This design was run with modified .lib files in place of the original ASAP7 PDK's. Gate delays, capacitances and power were changed (see the excerpt below), so these are not the results of the original ASAP7. The PDK's .lef, .gds and wire RC files are unchanged.

$ cat src/rtl/regfile_operand_fwd_if.sv
// Operand-fetch bus between decode/execute and the register file.
// The master modport drives decode selects, the execute result and the write-back.
interface regfile_operand_fwd_if #(
  parameter int unsigned XLEN = 32,
  parameter int unsigned AW   = 5
);
  logic            in_valid;
  logic            flush;
  logic [AW-1:0]   rs1_sel;
  logic [AW-1:0]   rs2_sel;
  logic            ex_en;
  logic [AW-1:0]   ex_rd;
  logic [XLEN-1:0] ex_data;
  logic            wb_en;
  logic [AW-1:0]   wb_rd;
  logic [XLEN-1:0] wb_data;
  logic            op_valid;
  logic [XLEN-1:0] rs1_val;
  logic [XLEN-1:0] rs2_val;
  logic [AW-1:0]   dbg_sel;
  logic [XLEN-1:0] dbg_val;

  modport master (
    output in_valid, flush, rs1_sel, rs2_sel, ex_en, ex_rd, ex_data,
    output wb_en, wb_rd, wb_data, dbg_sel,
    input  op_valid, rs1_val, rs2_val, dbg_val
  );

  modport slave (
    input  in_valid, flush, rs1_sel, rs2_sel, ex_en, ex_rd, ex_data,
    input  wb_en, wb_rd, wb_data, dbg_sel,
    output op_valid, rs1_val, rs2_val, dbg_val
  );
endinterface

$ cat src/rtl/regfile_operand_fwd.sv
// 32x32 integer register file with write-back commit and registered, forwarded
// rs1/rs2 operand capture for the execute stage.
module regfile_operand_fwd #(
  parameter int unsigned XLEN = 32,
  parameter int unsigned NREG = 32,
  parameter int unsigned AW   = 5
) (
  input logic                 clk,
  input logic                 rst,
  regfile_operand_fwd_if.slave bus
);

  logic [XLEN-1:0] regs_q [NREG];
  logic [XLEN-1:0] regs_d [NREG];

  logic            op_valid_q, op_valid_d;
  logic [XLEN-1:0] rs1_val_q, rs1_val_d;
  logic [XLEN-1:0] rs2_val_q, rs2_val_d;

  logic            ex_en, wb_en;
  logic [AW-1:0]   ex_rd, wb_rd;
  logic [XLEN-1:0] ex_data, wb_data;

  assign ex_en   = bus.ex_en;
  assign ex_rd   = bus.ex_rd;
  assign ex_data = bus.ex_data;
  assign wb_en   = bus.wb_en;
  assign wb_rd   = bus.wb_rd;
  assign wb_data = bus.wb_data;

  // Newest producer first: execute result, then same-edge write-back, then array.
  function automatic logic [XLEN-1:0] pick_operand(
    input logic [AW-1:0]   sel,
    input logic            f_ex_en,
    input logic [AW-1:0]   f_ex_rd,
    input logic [XLEN-1:0] f_ex_data,
    input logic            f_wb_en,
    input logic [AW-1:0]   f_wb_rd,
    input logic [XLEN-1:0] f_wb_data,
    input logic [XLEN-1:0] f_arr
  );
    if (sel == '0) begin
      return '0;
    end else if (f_ex_en && (f_ex_rd == sel)) begin
      return f_ex_data;
    end else if (f_wb_en && (f_wb_rd == sel)) begin
      return f_wb_data;
    end
    return f_arr;
  endfunction

  always_comb begin
    regs_d = regs_q;
    if (wb_en && (wb_rd != '0)) begin
      regs_d[wb_rd] = wb_data;
    end
    regs_d[0] = '0;
  end

  always_comb begin
    op_valid_d = bus.in_valid & ~bus.flush;
    rs1_val_d  = '0;
    rs2_val_d  = '0;
    if (!bus.flush) begin
      rs1_val_d = pick_operand(bus.rs1_sel, ex_en, ex_rd, ex_data, wb_en, wb_rd, wb_data,
                               regs_q[bus.rs1_sel]);
      rs2_val_d = pick_operand(bus.rs2_sel, ex_en, ex_rd, ex_data, wb_en, wb_rd, wb_data,
                               regs_q[bus.rs2_sel]);
    end
  end

  always_ff @(posedge clk) begin
    if (rst) begin
      for (int i = 0; i < int'(NREG); i++) begin
        regs_q[i] <= '0;
      end
      op_valid_q <= 1'b0;
      rs1_val_q  <= '0;
      rs2_val_q  <= '0;
    end else begin
      regs_q     <= regs_d;
      op_valid_q <= op_valid_d;
      rs1_val_q  <= rs1_val_d;
      rs2_val_q  <= rs2_val_d;
    end
  end

  assign bus.op_valid = op_valid_q;
  assign bus.rs1_val  = rs1_val_q;
  assign bus.rs2_val  = rs2_val_q;
  assign bus.dbg_val  = (bus.dbg_sel == '0) ? '0 : regs_q[bus.dbg_sel];

endmodule

$ cat src/flat_wrapper.sv
// flat-port wrapper written by rule: the top's interface ports become plain ports
module regfile_operand_fwd_flat 
#(
  parameter int unsigned XLEN = 32,
  parameter int unsigned NREG = 32,
  parameter int unsigned AW   = 5
)
  (clk, rst, bus_in_valid, bus_flush, bus_rs1_sel, bus_rs2_sel, bus_ex_en, bus_ex_rd, bus_ex_data, bus_wb_en, bus_wb_rd, bus_wb_data, bus_dbg_sel, bus_op_valid, bus_rs1_val, bus_rs2_val, bus_dbg_val);
  regfile_operand_fwd_if #(.XLEN(XLEN), .AW(AW)) bus_i ();
  input logic clk;
  input logic rst;
  input wire logic [$bits(bus_i.in_valid)-1:0] bus_in_valid;
  input wire logic [$bits(bus_i.flush)-1:0] bus_flush;
  input wire logic [$bits(bus_i.rs1_sel)-1:0] bus_rs1_sel;
  input wire logic [$bits(bus_i.rs2_sel)-1:0] bus_rs2_sel;
  input wire logic [$bits(bus_i.ex_en)-1:0] bus_ex_en;
  input wire logic [$bits(bus_i.ex_rd)-1:0] bus_ex_rd;
  input wire logic [$bits(bus_i.ex_data)-1:0] bus_ex_data;
  input wire logic [$bits(bus_i.wb_en)-1:0] bus_wb_en;
  input wire logic [$bits(bus_i.wb_rd)-1:0] bus_wb_rd;
  input wire logic [$bits(bus_i.wb_data)-1:0] bus_wb_data;
  input wire logic [$bits(bus_i.dbg_sel)-1:0] bus_dbg_sel;
  output wire logic [$bits(bus_i.op_valid)-1:0] bus_op_valid;
  output wire logic [$bits(bus_i.rs1_val)-1:0] bus_rs1_val;
  output wire logic [$bits(bus_i.rs2_val)-1:0] bus_rs2_val;
  output wire logic [$bits(bus_i.dbg_val)-1:0] bus_dbg_val;
  assign bus_i.in_valid = bus_in_valid;
  assign bus_i.flush = bus_flush;
  assign bus_i.rs1_sel = bus_rs1_sel;
  assign bus_i.rs2_sel = bus_rs2_sel;
  assign bus_i.ex_en = bus_ex_en;
  assign bus_i.ex_rd = bus_ex_rd;
  assign bus_i.ex_data = bus_ex_data;
  assign bus_i.wb_en = bus_wb_en;
  assign bus_i.wb_rd = bus_wb_rd;
  assign bus_i.wb_data = bus_wb_data;
  assign bus_i.dbg_sel = bus_dbg_sel;
  assign bus_op_valid = bus_i.op_valid;
  assign bus_rs1_val = bus_i.rs1_val;
  assign bus_rs2_val = bus_i.rs2_val;
  assign bus_dbg_val = bus_i.dbg_val;
  regfile_operand_fwd #(.XLEN(XLEN), .NREG(NREG), .AW(AW)) u_core (.clk(clk), .rst(rst), .bus(bus_i));
endmodule
$ cat config.mk
export PLATFORM = asap7
export DESIGN_NAME = regfile_operand_fwd_flat
export DESIGN_NICKNAME = d
export VERILOG_FILES = /design/src/rtl/regfile_operand_fwd_if.sv /design/src/rtl/regfile_operand_fwd.sv /design/src/flat_wrapper.sv
export SDC_FILE = /design/constraint.sdc
export NUM_CORES = 2
export LEC_CHECK = 0
export ABC_AREA = 1
export BC_NLDM_LIB_FILES = /design/modified/asap7sc7p5t_AO_RVT_FF_nldm_211120.lib /design/modified/asap7sc7p5t_INVBUF_RVT_FF_nldm_220122.lib /design/modified/asap7sc7p5t_OA_RVT_FF_nldm_211120.lib /design/modified/asap7sc7p5t_SIMPLE_RVT_FF_nldm_211120.lib /design/modified/asap7sc7p5t_SEQ_RVT_FF_nldm_220123.lib
export BUFFER_PORTS_ARGS = -buffer_cell BUFx2_ASAP7_75t_R
export CORE_AREA = 1.5 1.5 77 47.1
export CORNER = BC
export CTS_BUF_LIST = BUFx16f_ASAP7_75t_R
export DETAILED_ROUTE_END_ITERATION = 8
export DIE_AREA = 0 0 78.5 48.6
export HOLD_SLACK_MARGIN = 15.0
export MAX_ROUTING_LAYER = M5
export SYNTH_ARGS = -nofsm -noshare
export SYNTH_HDL_FRONTEND = slang
export SYNTH_SLANG_ARGS = --single-unit
$ cat constraint.sdc
# times in ps, capacitances in fF
create_clock -name clk -period 370 [get_ports clk]
set_input_delay 18.5 -clock clk [delete_from_list [all_inputs] [get_ports clk]]
set_output_delay 18.5 -clock clk [all_outputs]
set_load 5 [all_outputs]
$ cat asap7_excerpts/config.mk
# Excerpt of asap7/config.mk
# The design's config.mk overrides what is set with ?=.
export DONT_USE_CELLS          = *x1p*_ASAP7* *xp*_ASAP7*
export DONT_USE_CELLS          += SDF* ICG*
export MIN_ROUTING_LAYER       ?= M2
export MIN_CLK_ROUTING_LAYER   ?= M4
export MAX_ROUTING_LAYER       ?= M7
$ cat asap7_excerpts/tech.lef
# Excerpt of asap7/lef/asap7_tech_1x_201209.lef
LAYER M1
  TYPE ROUTING ;
  DIRECTION VERTICAL ;
  PITCH 0.036 ;
  WIDTH 0.018 ;
END M1
LAYER M2
  TYPE ROUTING ;
  DIRECTION HORIZONTAL ;
  WIDTH 0.018 ;
  PITCH 0.045 0.036 ;
END M2
LAYER M3
  TYPE ROUTING ;
  DIRECTION VERTICAL ;
  PITCH 0.036 ;
  WIDTH 0.018 ;
END M3
LAYER M4
  TYPE ROUTING ;
  DIRECTION HORIZONTAL ;
  PITCH 0.048 ;
  WIDTH 0.024 ;
END M4
LAYER M5
  TYPE ROUTING ;
  DIRECTION VERTICAL ;
  PITCH 0.048 ;
  WIDTH 0.024 ;
END M5
LAYER M6
  TYPE ROUTING ;
  DIRECTION HORIZONTAL ;
  PITCH 0.064 ;
  WIDTH 0.032 ;
END M6
LAYER M7
  TYPE ROUTING ;
  DIRECTION VERTICAL ;
  PITCH 0.064 ;
  WIDTH 0.032 ;
  TYPE ROUTING ;
  DIRECTION VERTICAL ;
END M7
# Excerpt of asap7/lef/asap7sc7p5t_28_R_1x_220121a.lef
SITE asap7sc7p5t
  CLASS CORE ;
  SIZE 0.054 BY 0.270 ;
END asap7sc7p5t
$ cat asap7_excerpts/setRC.tcl
# Excerpt of asap7/setRC.tcl
# Resistance in kohm and capacitance in fF, per um of wire. Final timing uses extracted values instead.
set_layer_rc -layer M2 -resistance 4.62311E-02 -capacitance 1.84542E-01
set_layer_rc -layer M3 -resistance 3.63251E-02 -capacitance 1.53955E-01
set_layer_rc -layer M4 -resistance 2.03083E-02 -capacitance 1.89434E-01
set_layer_rc -layer M5 -resistance 1.93005E-02 -capacitance 1.71593E-01
set_layer_rc -layer M6 -resistance 1.18619E-02 -capacitance 1.76146E-01
set_layer_rc -layer M7 -resistance 1.25311E-02 -capacitance 1.47030E-01
set_wire_rc -signal -resistance 3.23151E-02 -capacitance 1.73323E-01
set_wire_rc -clock -resistance 5.13971E-02 -capacitance 1.44549E-01
$ cat asap7_excerpts/modified/cells.lib
/* modified .lib: these are not the original PDK's values */
/* An excerpt, not the whole library; the values are the modified ones that the flow read. Cells:
   for some kinds of gate, the type with the most instances after synthesis. Some cells of the worst
   setup path after synthesis are included. Some of that path's arcs have their delay table, with
   only the index points near the path's slews and loads. Of an arc's conditions, only those that
   set its delay on the path are kept. The other tables are samples, cut to their first index
   points. Units and nominal conditions, the same in each file, are given once. Other cells,
   attributes and tables are omitted. */
/* /design/modified/asap7sc7p5t_AO_RVT_FF_nldm_211120.lib (modified) */
library (asap7sc7p5t_AO_RVT_FF_nldm_211120) {
  delay_model : table_lookup;
  capacitive_load_unit (1,ff);
  leakage_power_unit : "1pW";
  time_unit : "1ps";
  voltage_unit : "1V";
  input_threshold_pct_fall : 50;
  input_threshold_pct_rise : 50;
  nom_voltage : 0.77;
  output_threshold_pct_fall : 50;
  output_threshold_pct_rise : 50;
  slew_lower_threshold_pct_fall : 10;
  slew_lower_threshold_pct_rise : 10;
  slew_upper_threshold_pct_fall : 90;
  slew_upper_threshold_pct_rise : 90;
  lu_table_template (delay_template_7x7_x1) {
    variable_1 : input_net_transition;
    variable_2 : total_output_net_capacitance;
  }
  power_lut_template (power_template_7x7_x1) {
    variable_1 : input_transition_time;
    variable_2 : total_output_net_capacitance;
  }
  cell (AO21x1_ASAP7_75t_R) {
    area : 0.08748;
    pin (Y) {
      direction : output;
      function : "(A1 * A2) + (B)";
      max_capacitance : 46.08;
      timing () {
        related_pin : "A2";
        timing_sense : positive_unate;
        timing_type : combinational;
        cell_fall (delay_template_7x7_x1) {
          index_1 ("10, 20, 40, 80");
          index_2 ("0.72, 1.44, 2.88");
          values ( \
            "19.6611, 22.5154, 27.4815", \
            "23.088, 25.9822, 30.9907", \
            "27.9448, 30.9221, 35.9811", \
            "34.9891, 38.1047, 43.336" \
          );
        }
      }
      timing () {
        related_pin : "B";
        timing_sense : positive_unate;
        timing_type : combinational;
        when : "(!A1 * A2)";
        cell_fall (delay_template_7x7_x1) {
          index_1 ("5, 10");
          index_2 ("0.72, 1.44, 2.88");
          values ( \
            "19.7814, 22.6629, 27.6689", \
            "21.2529, 24.1367, 29.1279" \
          );
        }
      }
    }
    pin (A1) {
      direction : input;
      capacitance : 0.527007;
    }
    pin (A2) {
      direction : input;
      capacitance : 0.539047;
    }
    pin (B) {
      direction : input;
      capacitance : 0.539294;
    }
  }
  cell (AOI21x1_ASAP7_75t_R) {
    area : 0.11664;
    leakage_power () {
      value : 29.0853;
    }
    pin (Y) {
      direction : output;
      function : "(!A1 * !B) + (!A2 * !B)";
      max_capacitance : 23.04;
      timing () {
        related_pin : "A2";
        timing_sense : negative_unate;
        timing_type : combinational;
        cell_rise (delay_template_7x7_x1) {
          index_1 ("10, 20, 40");
          index_2 ("0.72, 1.44");
          values ( \
            "11.5836, 14.0749", \
            "13.9715, 16.8499", \
            "17.4067, 20.8938" \
          );
        }
      }
      internal_power () {
        related_pin : "B";
        when : "(!A1 * !A2)";
        rise_power (power_template_7x7_x1) {
          index_1 ("5, 10");
          index_2 ("0.36, 0.72, 1.44");
          values ( \
            "0.42224, 0.428457, 0.434918", \
            "0.415134, 0.418583, 0.424667" \
          );
        }
      }
    }
    pin (A1) {
      direction : input;
      capacitance : 1.05382;
    }
    pin (A2) {
      direction : input;
      capacitance : 0.926304;
    }
    pin (B) {
      direction : input;
      capacitance : 1.05538;
    }
  }
}
/* /design/modified/asap7sc7p5t_INVBUF_RVT_FF_nldm_220122.lib (modified) */
library (asap7sc7p5t_INVBUF_RVT_FF_nldm_211120) {
  lu_table_template (delay_template_7x7_x1) {
    variable_1 : input_net_transition;
    variable_2 : total_output_net_capacitance;
  }
  cell (BUFx2_ASAP7_75t_R) {
    area : 0.0729;
    leakage_power () {
      value : 30.4425;
    }
    pin (Y) {
      direction : output;
      function : "A";
      max_capacitance : 92.16;
    }
    pin (A) {
      direction : input;
      capacitance : 0.634746;
    }
  }
  cell (BUFx4f_ASAP7_75t_R) {
    area : 0.11664;
    pin (Y) {
      direction : output;
      function : "A";
      max_capacitance : 184.32;
      timing () {
        related_pin : "A";
        timing_sense : positive_unate;
        timing_type : combinational;
        cell_rise (delay_template_7x7_x1) {
          index_1 ("5, 10");
          index_2 ("5.76, 11.52, 23.04");
          values ( \
            "30.3779, 38.8328, 55.0208", \
            "33.474, 41.991, 58.1695" \
          );
        }
      }
    }
    pin (A) {
      direction : input;
      capacitance : 1.19895;
    }
  }
  cell (INVx1_ASAP7_75t_R) {
    area : 0.04374;
    leakage_power () {
      value : 23.1575;
    }
    pin (Y) {
      direction : output;
      function : "!A";
      max_capacitance : 46.08;
    }
    pin (A) {
      direction : input;
      capacitance : 0.676879;
    }
  }
  cell (INVx3_ASAP7_75t_R) {
    area : 0.0729;
    pin (Y) {
      direction : output;
      function : "!A";
      max_capacitance : 92.16;
      timing () {
        related_pin : "A";
        timing_sense : negative_unate;
        timing_type : combinational;
        cell_fall (delay_template_7x7_x1) {
          index_1 ("10, 20, 40");
          index_2 ("2.88, 5.76");
          values ( \
            "12.8176, 17.8179", \
            "16.3093, 22.9074", \
            "20.5457, 29.4283" \
          );
        }
      }
    }
    pin (A) {
      direction : input;
      capacitance : 1.93986;
    }
  }
}
/* /design/modified/asap7sc7p5t_OA_RVT_FF_nldm_211120.lib (modified) */
library (asap7sc7p5t_OA_RVT_FF_nldm_211120) {
  lu_table_template (delay_template_7x7_x1) {
    variable_1 : input_net_transition;
    variable_2 : total_output_net_capacitance;
  }
  power_lut_template (power_template_7x7_x1) {
    variable_1 : input_transition_time;
    variable_2 : total_output_net_capacitance;
  }
  cell (OAI21x1_ASAP7_75t_R) {
    area : 0.11664;
    leakage_power () {
      value : 34.7983;
    }
    pin (Y) {
      direction : output;
      function : "(!A1 * !A2) + (!B)";
      max_capacitance : 46.08;
      timing () {
        related_pin : "A2";
        timing_sense : negative_unate;
        timing_type : combinational;
        cell_fall (delay_template_7x7_x1) {
          index_1 ("20, 40");
          index_2 ("0.72, 1.44");
          values ( \
            "11.5445, 14.0128", \
            "14.0324, 17.0815" \
          );
        }
      }
      internal_power () {
        related_pin : "B";
        when : "(!A1 * A2)";
        rise_power (power_template_7x7_x1) {
          index_1 ("5, 10, 20");
          index_2 ("0.72, 1.44, 2.88");
          values ( \
            "0.475231, 0.48442, 0.4972", \
            "0.464222, 0.469767, 0.481483", \
            "0.464353, 0.468561, 0.472946" \
          );
        }
      }
    }
    pin (A1) {
      direction : input;
      capacitance : 1.33835;
    }
    pin (A2) {
      direction : input;
      capacitance : 1.16523;
    }
    pin (B) {
      direction : input;
      capacitance : 1.4892;
    }
  }
}
/* /design/modified/asap7sc7p5t_SIMPLE_RVT_FF_nldm_211120.lib (modified) */
library (asap7sc7p5t_SIMPLE_RVT_FF_nldm_250407) {
  lu_table_template (delay_template_7x7) {
    variable_1 : input_net_transition;
    variable_2 : total_output_net_capacitance;
  }
  cell (AND2x2_ASAP7_75t_R) {
    area : 0.08748;
    cell_leakage_power : 53.9198;
    leakage_power () {
      value : 53.9198;
    }
    pin (Y) {
      direction : output;
      function : "(A * B)";
      max_capacitance : 92.16;
      timing () {
        related_pin : "A";
        timing_sense : positive_unate;
        timing_type : combinational;
        cell_rise (delay_template_7x7) {
          index_1 ("5, 10");
          index_2 ("1.44, 2.88, 5.76");
          values ( \
            "18.3248, 21.4625, 26.8751", \
            "19.5479, 22.6826, 28.0881" \
          );
        }
      }
    }
    pin (A) {
      direction : input;
      capacitance : 0.52594;
    }
    pin (B) {
      direction : input;
      capacitance : 0.53662;
    }
  }
  cell (NAND2x1_ASAP7_75t_R) {
    area : 0.08748;
    cell_leakage_power : 53.3066;
    leakage_power () {
      value : 53.3066;
    }
    pin (Y) {
      direction : output;
      function : "(!A) + (!B)";
      max_capacitance : 46.08;
      timing () {
        related_pin : "B";
        timing_sense : negative_unate;
        timing_type : combinational;
        cell_rise (delay_template_7x7) {
          index_1 ("5, 10, 20");
          index_2 ("2.88, 5.76, 11.52");
          values ( \
            "21.3623, 34.7349, 61.1436", \
            "24.1689, 37.6353, 64.1284", \
            "30.0408, 43.532, 70.1211" \
          );
        }
      }
    }
    pin (A) {
      direction : input;
      capacitance : 0.917133;
    }
    pin (B) {
      direction : input;
      capacitance : 0.918467;
    }
  }
  cell (NOR2x1_ASAP7_75t_R) {
    area : 0.08748;
    cell_leakage_power : 22.4777;
    leakage_power () {
      value : 22.4777;
    }
    pin (Y) {
      direction : output;
      function : "(!A * !B)";
      max_capacitance : 46.08;
      timing () {
        related_pin : "A";
        timing_sense : negative_unate;
        timing_type : combinational;
        cell_rise (delay_template_7x7) {
          index_1 ("5, 10");
          index_2 ("0.72, 1.44");
          values ( \
            "11.6009, 14.8308", \
            "13.6847, 17.0176" \
          );
        }
      }
    }
    pin (A) {
      direction : input;
      capacitance : 1.19838;
    }
    pin (B) {
      direction : input;
      capacitance : 1.21461;
    }
  }
  cell (OR2x2_ASAP7_75t_R) {
    area : 0.08748;
    cell_leakage_power : 83.3032;
    leakage_power () {
      value : 83.3032;
    }
    pin (Y) {
      direction : output;
      function : "(A) + (B)";
      max_capacitance : 92.16;
      timing () {
        related_pin : "A";
        timing_sense : positive_unate;
        timing_type : combinational;
        cell_rise (delay_template_7x7) {
          index_1 ("5, 10, 20");
          index_2 ("1.44, 2.88");
          values ( \
            "15.7121, 18.3029", \
            "17.4288, 20.013", \
            "20.6645, 23.2485" \
          );
        }
      }
    }
    pin (A) {
      direction : input;
      capacitance : 0.637272;
    }
    pin (B) {
      direction : input;
      capacitance : 0.634967;
    }
  }
  cell (XNOR2x2_ASAP7_75t_R) {
    area : 0.16038;
    cell_leakage_power : 71.0079;
    leakage_power () {
      value : 71.0079;
    }
    pin (Y) {
      direction : output;
      function : "(A * B) + (!A * !B)";
      max_capacitance : 92.16;
      timing () {
        related_pin : "A";
        timing_sense : non_unate;
        timing_type : combinational;
        cell_rise (delay_template_7x7) {
          index_1 ("5, 10");
          index_2 ("1.44, 2.88");
          values ( \
            "36.4941, 40.4848", \
            "38.5276, 42.5278" \
          );
        }
      }
    }
    pin (A) {
      direction : input;
      capacitance : 0.876614;
    }
    pin (B) {
      direction : input;
      capacitance : 0.821615;
    }
  }
}
/* /design/modified/asap7sc7p5t_SEQ_RVT_FF_nldm_220123.lib (modified) */
library (asap7sc7p5t_SEQ_RVT_FF_nldm_220123) {
  lu_table_template (delay_template_7x7) {
    variable_1 : input_net_transition;
    variable_2 : total_output_net_capacitance;
  }
  power_lut_template (passive_power_template_7x1) {
    variable_1 : input_transition_time;
  }
  cell (DFFHQNx1_ASAP7_75t_R) {
    area : 0.2916;
    leakage_power () {
      value : 55.7583;
    }
    pin (QN) {
      direction : output;
      function : "IQN";
      max_capacitance : 46.08;
      timing () {
        related_pin : "CLK";
        timing_sense : non_unate;
        timing_type : rising_edge;
        cell_rise (delay_template_7x7) {
          index_1 ("5, 10, 20");
          index_2 ("0.72, 1.44");
          values ( \
            "49.6197, 54.5167", \
            "51.9319, 56.7704", \
            "55.7008, 60.6007" \
          );
        }
      }
    }
    pin (CLK) {
      direction : input;
      capacitance : 0.396728;
      internal_power () {
        when : "(!D * !QN)";
        fall_power (passive_power_template_7x1) {
          index_1 ("5, 10, 20");
          values ( \
            "0.744537, 0.738527, 0.733178" \
          );
        }
      }
    }
    pin (D) {
      direction : input;
      capacitance : 0.472226;
    }
    ff (IQN,IQNN) {
      clocked_on : "CLK";
      next_state : "!D";
    }
  }
}
(results with the modified .lib)
==> Word-level counts from Yosys, hierarchy flattened <==
Cells that the tools add are included.
{ "totals": {"output_inout_bits": 97, "in_bits": 95, "word_cells": 89, "ff_bits": 1057} }
{ "op_classes": {"bitwise": 6, "n_mux": 29, "n_reduce_logical": 11, "magnitude_cmp": 5, "n_eq_ne": 4} }
{ "op_table": {"columns": ["op", "count"], "rows": [
  ["1024-bit bitwise mux", 1],
  ["32-bit two-way mux", 16],
  ["32-bit binary-select mux with 5-bit select", 3],
  ["32-bit demux with 5-bit select", 1],
  ["6-bit >= comparator, second input constant", 4],
  ["5-bit inverter with 6-bit output", 4],
  ["5-bit equality test", 4],
  ["5-bit logical NOT", 3],
  ["1-bit two-way mux", 8],
  ["1-bit logical AND", 6],
  ["6-bit by 1-bit < comparator with 1-bit output, second input constant", 1],
  ["5-bit nonzero test", 1],
  ["2-bit OR reduction", 1],
  ["1-bit AND", 1],
  ["1-bit inverter", 1]
]} }

==> Depth between registers and ports, before layout <==
{ "logic_depth": {"depth_word": 7, "ltp_mapped": 11, "depth_no_buf": 8} }

==> Worst setup path after synthesis <==
Ideal clock, no wire load.
{ "synth_path": {"path_kind": "input to output", "start": "input port bus_dbg_sel[0]", "end": "output port bus_dbg_val[25]", "arrival_time_ps": 314.1, "t_required_ps": 351.5, "cell_stages": 10, "setup_slack_ps": 37.4, "n_path_buf": 3, "cell_sequence": "BUFx4f > INVx3 > BUFx3 > BUFx2 > AO21x1 > AO21x1 > AOI21x1 > OAI21x1 > AO21x1 > NAND2x1"} }
{ "synth_between": {"elab_chain_len": 5, "elab_cells_between_ends": 6, "cone_classes": "mux (4); bitwise (1); reduce/logical (1)"} }
{ "synth_rtl": {"columns": ["item", "line", "source"], "rows": [
  ["start: declaration", "flat_wrapper.sv:22", "input wire logic [$bits(bus_i.dbg_sel)-1:0] bus_dbg_sel;"],
  ["5-bit inverter with 6-bit output (not written as such)", "regfile_operand_fwd.sv:91", "assign bus.dbg_val = (bus.dbg_sel == '0) ? '0 : regs_q[bus.dbg_sel];"],
  ["32-bit binary-select mux with 5-bit select", "regfile_operand_fwd.sv:91", null],
  ["32-bit two-way mux (not written as such) (2 in series)", "regfile_operand_fwd.sv:91", null],
  ["32-bit two-way mux *", "regfile_operand_fwd.sv:91", null],
  ["end: declaration", "flat_wrapper.sv:26", "output wire logic [$bits(bus_i.dbg_val)-1:0] bus_dbg_val;"]
]} }
Mark *: on every way between the ends. The rest lies on a longest branch, timed or not. The select of a mux whose other input is x is not followed.

==> Final worst setup path <==
{ "layout_path": {"start": "input port bus_dbg_sel[0]", "end": "output port bus_dbg_val[2]"} }
The elaborated chain is that of the path after synthesis.

==> Use of the excerpt's cells after synthesis <==
{ "synth_cell_usage": {"columns": ["cell", "count", "total_area_um2"], "rows": [
  ["AOI21x1", 1441, 168.078],
  ["NAND2x1", 1352, 118.273],
  ["OAI21x1", 1184, 138.102],
  ["INVx1", 1104, 48.289],
  ["DFFHQNx1", 1057, 308.221],
  ["AO21x1", 1025, 89.667],
  ["BUFx2", 826, 60.215],
  ["AND2x2", 425, 37.179],
  ["NOR2x1", 420, 36.742],
  ["OR2x2", 32, 2.799],
  ["BUFx4f", 21, 2.449],
  ["XNOR2x2", 19, 3.047],
  ["INVx3", 3, 0.219],
  ["other types (18)", 1544, 180.136],
  ["all cells", 10453, 1193.417]
]} }

==> Cell delays on the worst setup path before layout <==
Ideal clock, no wire load.
{ "synth_launch": {"path_kind": "input to output", "port_arrival_ps": 18.5} }
{ "synth_path_arcs": {"columns": ["cell", "pins", "edges", "in_slew_ps", "fanout", "load_cap_fF", "arc_delay_ps", "out_arrival_ps"], "rows": [
  ["BUFx4f", "A -> Y", "rise -> rise", 0.0, 10, 7.68, 30.1, 48.6],
  ["INVx3", "A -> Y", "rise -> fall", 30.1, 7, 4.70, 23.3, 71.9],
  ["BUFx3", "A -> Y", "fall -> fall", 28.7, 10, 7.24, 50.8, 122.7],
  ["BUFx2", "A -> Y", "fall -> fall", 32.4, 10, 5.27, 55.1, 177.9],
  ["AO21x1", "A1 -> Y", "fall -> fall", 34.7, 1, 0.54, 27.9, 205.8],
  ["AO21x1", "B -> Y", "fall -> fall", 9.5, 1, 0.93, 21.9, 227.7],
  ["AOI21x1", "A2 -> Y", "fall -> rise", 11.7, 1, 1.16, 13.6, 241.3],
  ["OAI21x1", "A2 -> Y", "rise -> fall", 30.7, 1, 0.54, 12.2, 253.5],
  ["AO21x1", "A2 -> Y", "fall -> fall", 27.6, 1, 0.92, 25.7, 279.2],
  ["NAND2x1", "B -> Y", "fall -> rise", 11.5, 1, 5.00, 34.9, 314.1]
]} }
{ "synth_capture": {"arrival_time_ps": 314.1, "t_required_ps": 351.5, "setup_slack_ps": 37.4} }

(results with the modified .lib)
==> flow_metrics.env <==
export IMPL_outcome="finished with violations"
export IMPL_violations="setup timing"
export IMPL_drc=0
export IMPL_core_mm2=0.00342
export IMPL_ys_seq_area_share_pct=25.8
export IMPL_finalSetupTns_ps=-2813
export IMPL_syn_avg_cell_area_um2=0.114
export IMPL_stdcell_area_mm2=0.00129
export IMPL_via_per_inst=9.21
export IMPL_setup_viol=33
export IMPL_fmaxAchievable_ghz=2.13
export IMPL_cts_tree="done"
export IMPL_ir_drop_v=0.00568
export IMPL_io_buffers=191
export IMPL_wl_m2_um=16100
export IMPL_rsz0062_at_grt="yes"
export IMPL_htreeDepth=2
export IMPL_rows=168
export IMPL_synth_largest_area_cell="DFFHQNx1"
export IMPL_io_pins=192
export IMPL_power_leakage_uw=0.373
export IMPL_insertion_delay_ps=171
export IMPL_cts_buffers=47
export IMPL_dr_first_iter_drc_count=2482
export IMPL_synthArstFlopShare_pct=0
export IMPL_routed_wl_um=43500
export IMPL_grt_max_degree=51
export IMPL_crit_top_cell="AO21x1"
export IMPL_cp_buffers_inverters=4
export IMPL_arrival_ps=450
export IMPL_dr_pass1_iters=7
export IMPL_fin_crit_sh_pct=127
export IMPL_grt_pass1_wl_um=60600
export IMPL_slew_headroom_pct=15.6
export IMPL_finClkSkew_ps=17.1
export IMPL_cp_endpoint="bus_dbg_val[2]"
export IMPL_yosys_area_top_type_share_pct=25.8
export IMPL_hp_class="input port to register"
export IMPL_syn_instance_count=10500
export IMPL_yosysWarnings=1
export IMPL_critPathSlowestCell="BUFx6f"
export IMPL_grt_remaining_overflow=0
export IMPL_numClockSinks=1057
export IMPL_place_congestion=0.695
export IMPL_layout_setup_ws_ps=-98.9
export IMPL_cp_end_kind="primary output"
export IMPL_dieHeight_um=48.6
export IMPL_final_cells=11500
export IMPL_maxSlewViolCount=0
export IMPL_worst_slew_pin_slew_ps=270
export IMPL_grtUsageTotal_pct=17.1
export IMPL_reg2reg_from="u_core.regs_q[931]"
export IMPL_crit_type="input port to primary output"
export IMPL_crit_start="bus_dbg_sel[0]"
export IMPL_synthTopCellsByCount="AOI21x1 (1441), NAND2x1 (1352), OAI21x1 (1184), INVx1 (1104), DFFHQNx1 (1057)"
export IMPL_dp_cells=10900
export IMPL_cts_root_buf="BUFx16f"
export IMPL_dpl_cell_area_mm2=0.00123
export IMPL_ff2ff_path_depth=11
export IMPL_vias=105000
export IMPL_synth_area_leaders="DFFHQNx1 (26%), AOI21x1 (14%), OAI21x1 (12%)"
export IMPL_required_ps=352
export IMPL_wl_m3_um=19600
export IMPL_startpoint_type="input port"
export IMPL_fin_crit_ps=469
export IMPL_antenna_left=0
export IMPL_synth_seq_cells=1057
export IMPL_cp_top_family="buffers and inverters"
export IMPL_wl_per_cell_um=3.80
export IMPL_cp_slowest_stage_delay_ps=89
export IMPL_num_antenna_cells=0
export IMPL_clk_path_buf_depth=3
export IMPL_syn_to_final_growth_pct=7.81
export IMPL_clkTransAtPathRegs_ps=33
export IMPL_crit_fanout=39
export IMPL_yosysMostFrequentCell="AOI21x1"
export IMPL_synth_cell_type_count=31
export IMPL_cap_violations=0
export IMPL_grt_pass1_vias=86700
export IMPL_synth_fp_nets=10500
export IMPL_initial_core_util_pct=34.9
export IMPL_regToRegSetupSlack_ps=10
export IMPL_path_cells="BUFx8 -> INVx11 -> BUFx6f -> AO21x1 -> AO21x1 -> AOI21x1 -> OAI21x1 -> AO21x1 -> NAND2x1 -> BUFx3"
export IMPL_reg2reg_to="u_core.bus.rs2_val[3]"
export IMPL_finalPower_uw=10100
export IMPL_die_w_um=78.5
export IMPL_route_m4_wl_um=6940
export IMPL_drive_gt1_share_pct=29.1
export IMPL_power_density_mw_per_mm2=7880
export IMPL_die_area_mm2=0.00382
export IMPL_dp_hpwl_um=30600
export IMPL_syn_cell_area_mm2=0.00119
export IMPL_final_hold_violation_count=0
export IMPL_crit_cells=10
export IMPL_fin_nets=10900
export IMPL_ys_flop_type="DFFHQNx1"
==> tightest hold or removal path, delay by kind of cell <==
kind / cells / cell delay [ps]
buffers and inverters: 2 / 76
AO/OA/AOI/OAI: 7 / 110
==> worst min-delay path by stage <==
| stage | start | depth (start not counted) | end |
|---|---|---|---|
| after floorplan | bus_in_valid | 1 | u_core.bus.op_valid |
| after CTS | bus_wb_rd[4] | 6 | u_core.regs_q[875] |
| after detailed placement | bus_in_valid | 2 | u_core.bus.op_valid |
| final | bus_rs1_sel[0] | 9 | u_core.bus.rs1_val[5] |
| after global placement | bus_in_valid | 2 | u_core.bus.op_valid |
| after global routing | bus_rs1_sel[0] | 9 | u_core.bus.rs1_val[5] |
==> layout make-up <==
cell class / instances / area (µm²)
clock buffer: 47 / 15.1
clock inverter: 37 / 2.32
fill: 16000 / 2140
inverter: 1112 / 51.0
multi-input combinational: 7193 / 750
sequential: 1057 / 308
tap: 591 / 17.2
timing repair buffer: 1418 / 143
==> state kept, by name (all words and copies together) (netlist names) <==
name and flops:
u_core.bus.op_valid 1, u_core.bus.rs1_val 32, u_core.regs_q 992, u_core.bus.rs2_val 32
==> metrics by stage <==
step           setup WS, ps  util, %  hold slack (ps)
2_1_floorplan          37.4        -             16.9
3_3_place_gp          -99.3     35.8             43.5
3_5_place_dp          -96.7     35.8             43.7
4_1_cts                -127     37.5             15.3
5_1_grt                -118     37.6             25.2
6_report              -98.9     37.6             35.5
==> cell usage in the layout, fill, tap and decap left out, types with 32 or more instances in the layout <==
master    netlist  layout
INVx2           3      78
OAI21x1      1184    1184
INVx1        1104    1048
NAND2x1      1352    1328
AOI22x1        33      33
AOI21x1      1441    1441
AOI211x1       96      96
AND3x1         96      69
OA211x2       992     992
OA21x2         64      64
BUFx3         193     356
NOR2x1        420     420
BUFx2         826     601
AND2x2        425     425
AO21x1       1025    1023
OR2x2          32      32
DFFHQNx1     1057    1056
BUFx16f         0      47
BUFx6f         21     444
==> cells by family (layout without fill, tap and decap cells) <==
| logic type | count (synthesis) | count (layout) | share of synthesized area, % |
|---|---|---|---|
| buffers and inverters | 2203 | 2614 | 11.5 |
| flip-flops | 1057 | 1057 | 25.8 |
| AND/OR/NAND/NOR | 2338 | 2338 | 17.2 |
| AO/OA/AOI/OAI | 4835 | 4835 | 45.2 |
| XOR/XNOR | 20 | 20 | 0.270 |
==> routing by layer <==
| metal | vias up | global-route usage (%) | share of wire, % |
|---|---|---|---|
| M7 | - | - | 0 |
| M6 | 0 | - | 0 |
| M3 | 10100 | 24.8 | 45 |
| M5 | 0 | 1.50 | 1.9 |
| M2 | 58700 | 33.3 | 37 |
| M1 | 36000 | - | - |
| M4 | 672 | 4.41 | 16 |
==> repair_timing <==
item,in CTS,in global routing
endpoints found under the hold margin,1057,0
gates resized for setup,127,18
pin swaps,40,30
setup buffers,47,14
hold buffers,457,0
setup endpoints to repair,32,35
==> power breakdown <==
part,total (µW),internal [µW],switching [µW]
sequential,4520,4460,56.7
combinational,2680,1130,1550
clock,2940,1480,1460
total,10100,7080,3060
Power figures use the tool's default switching activity.
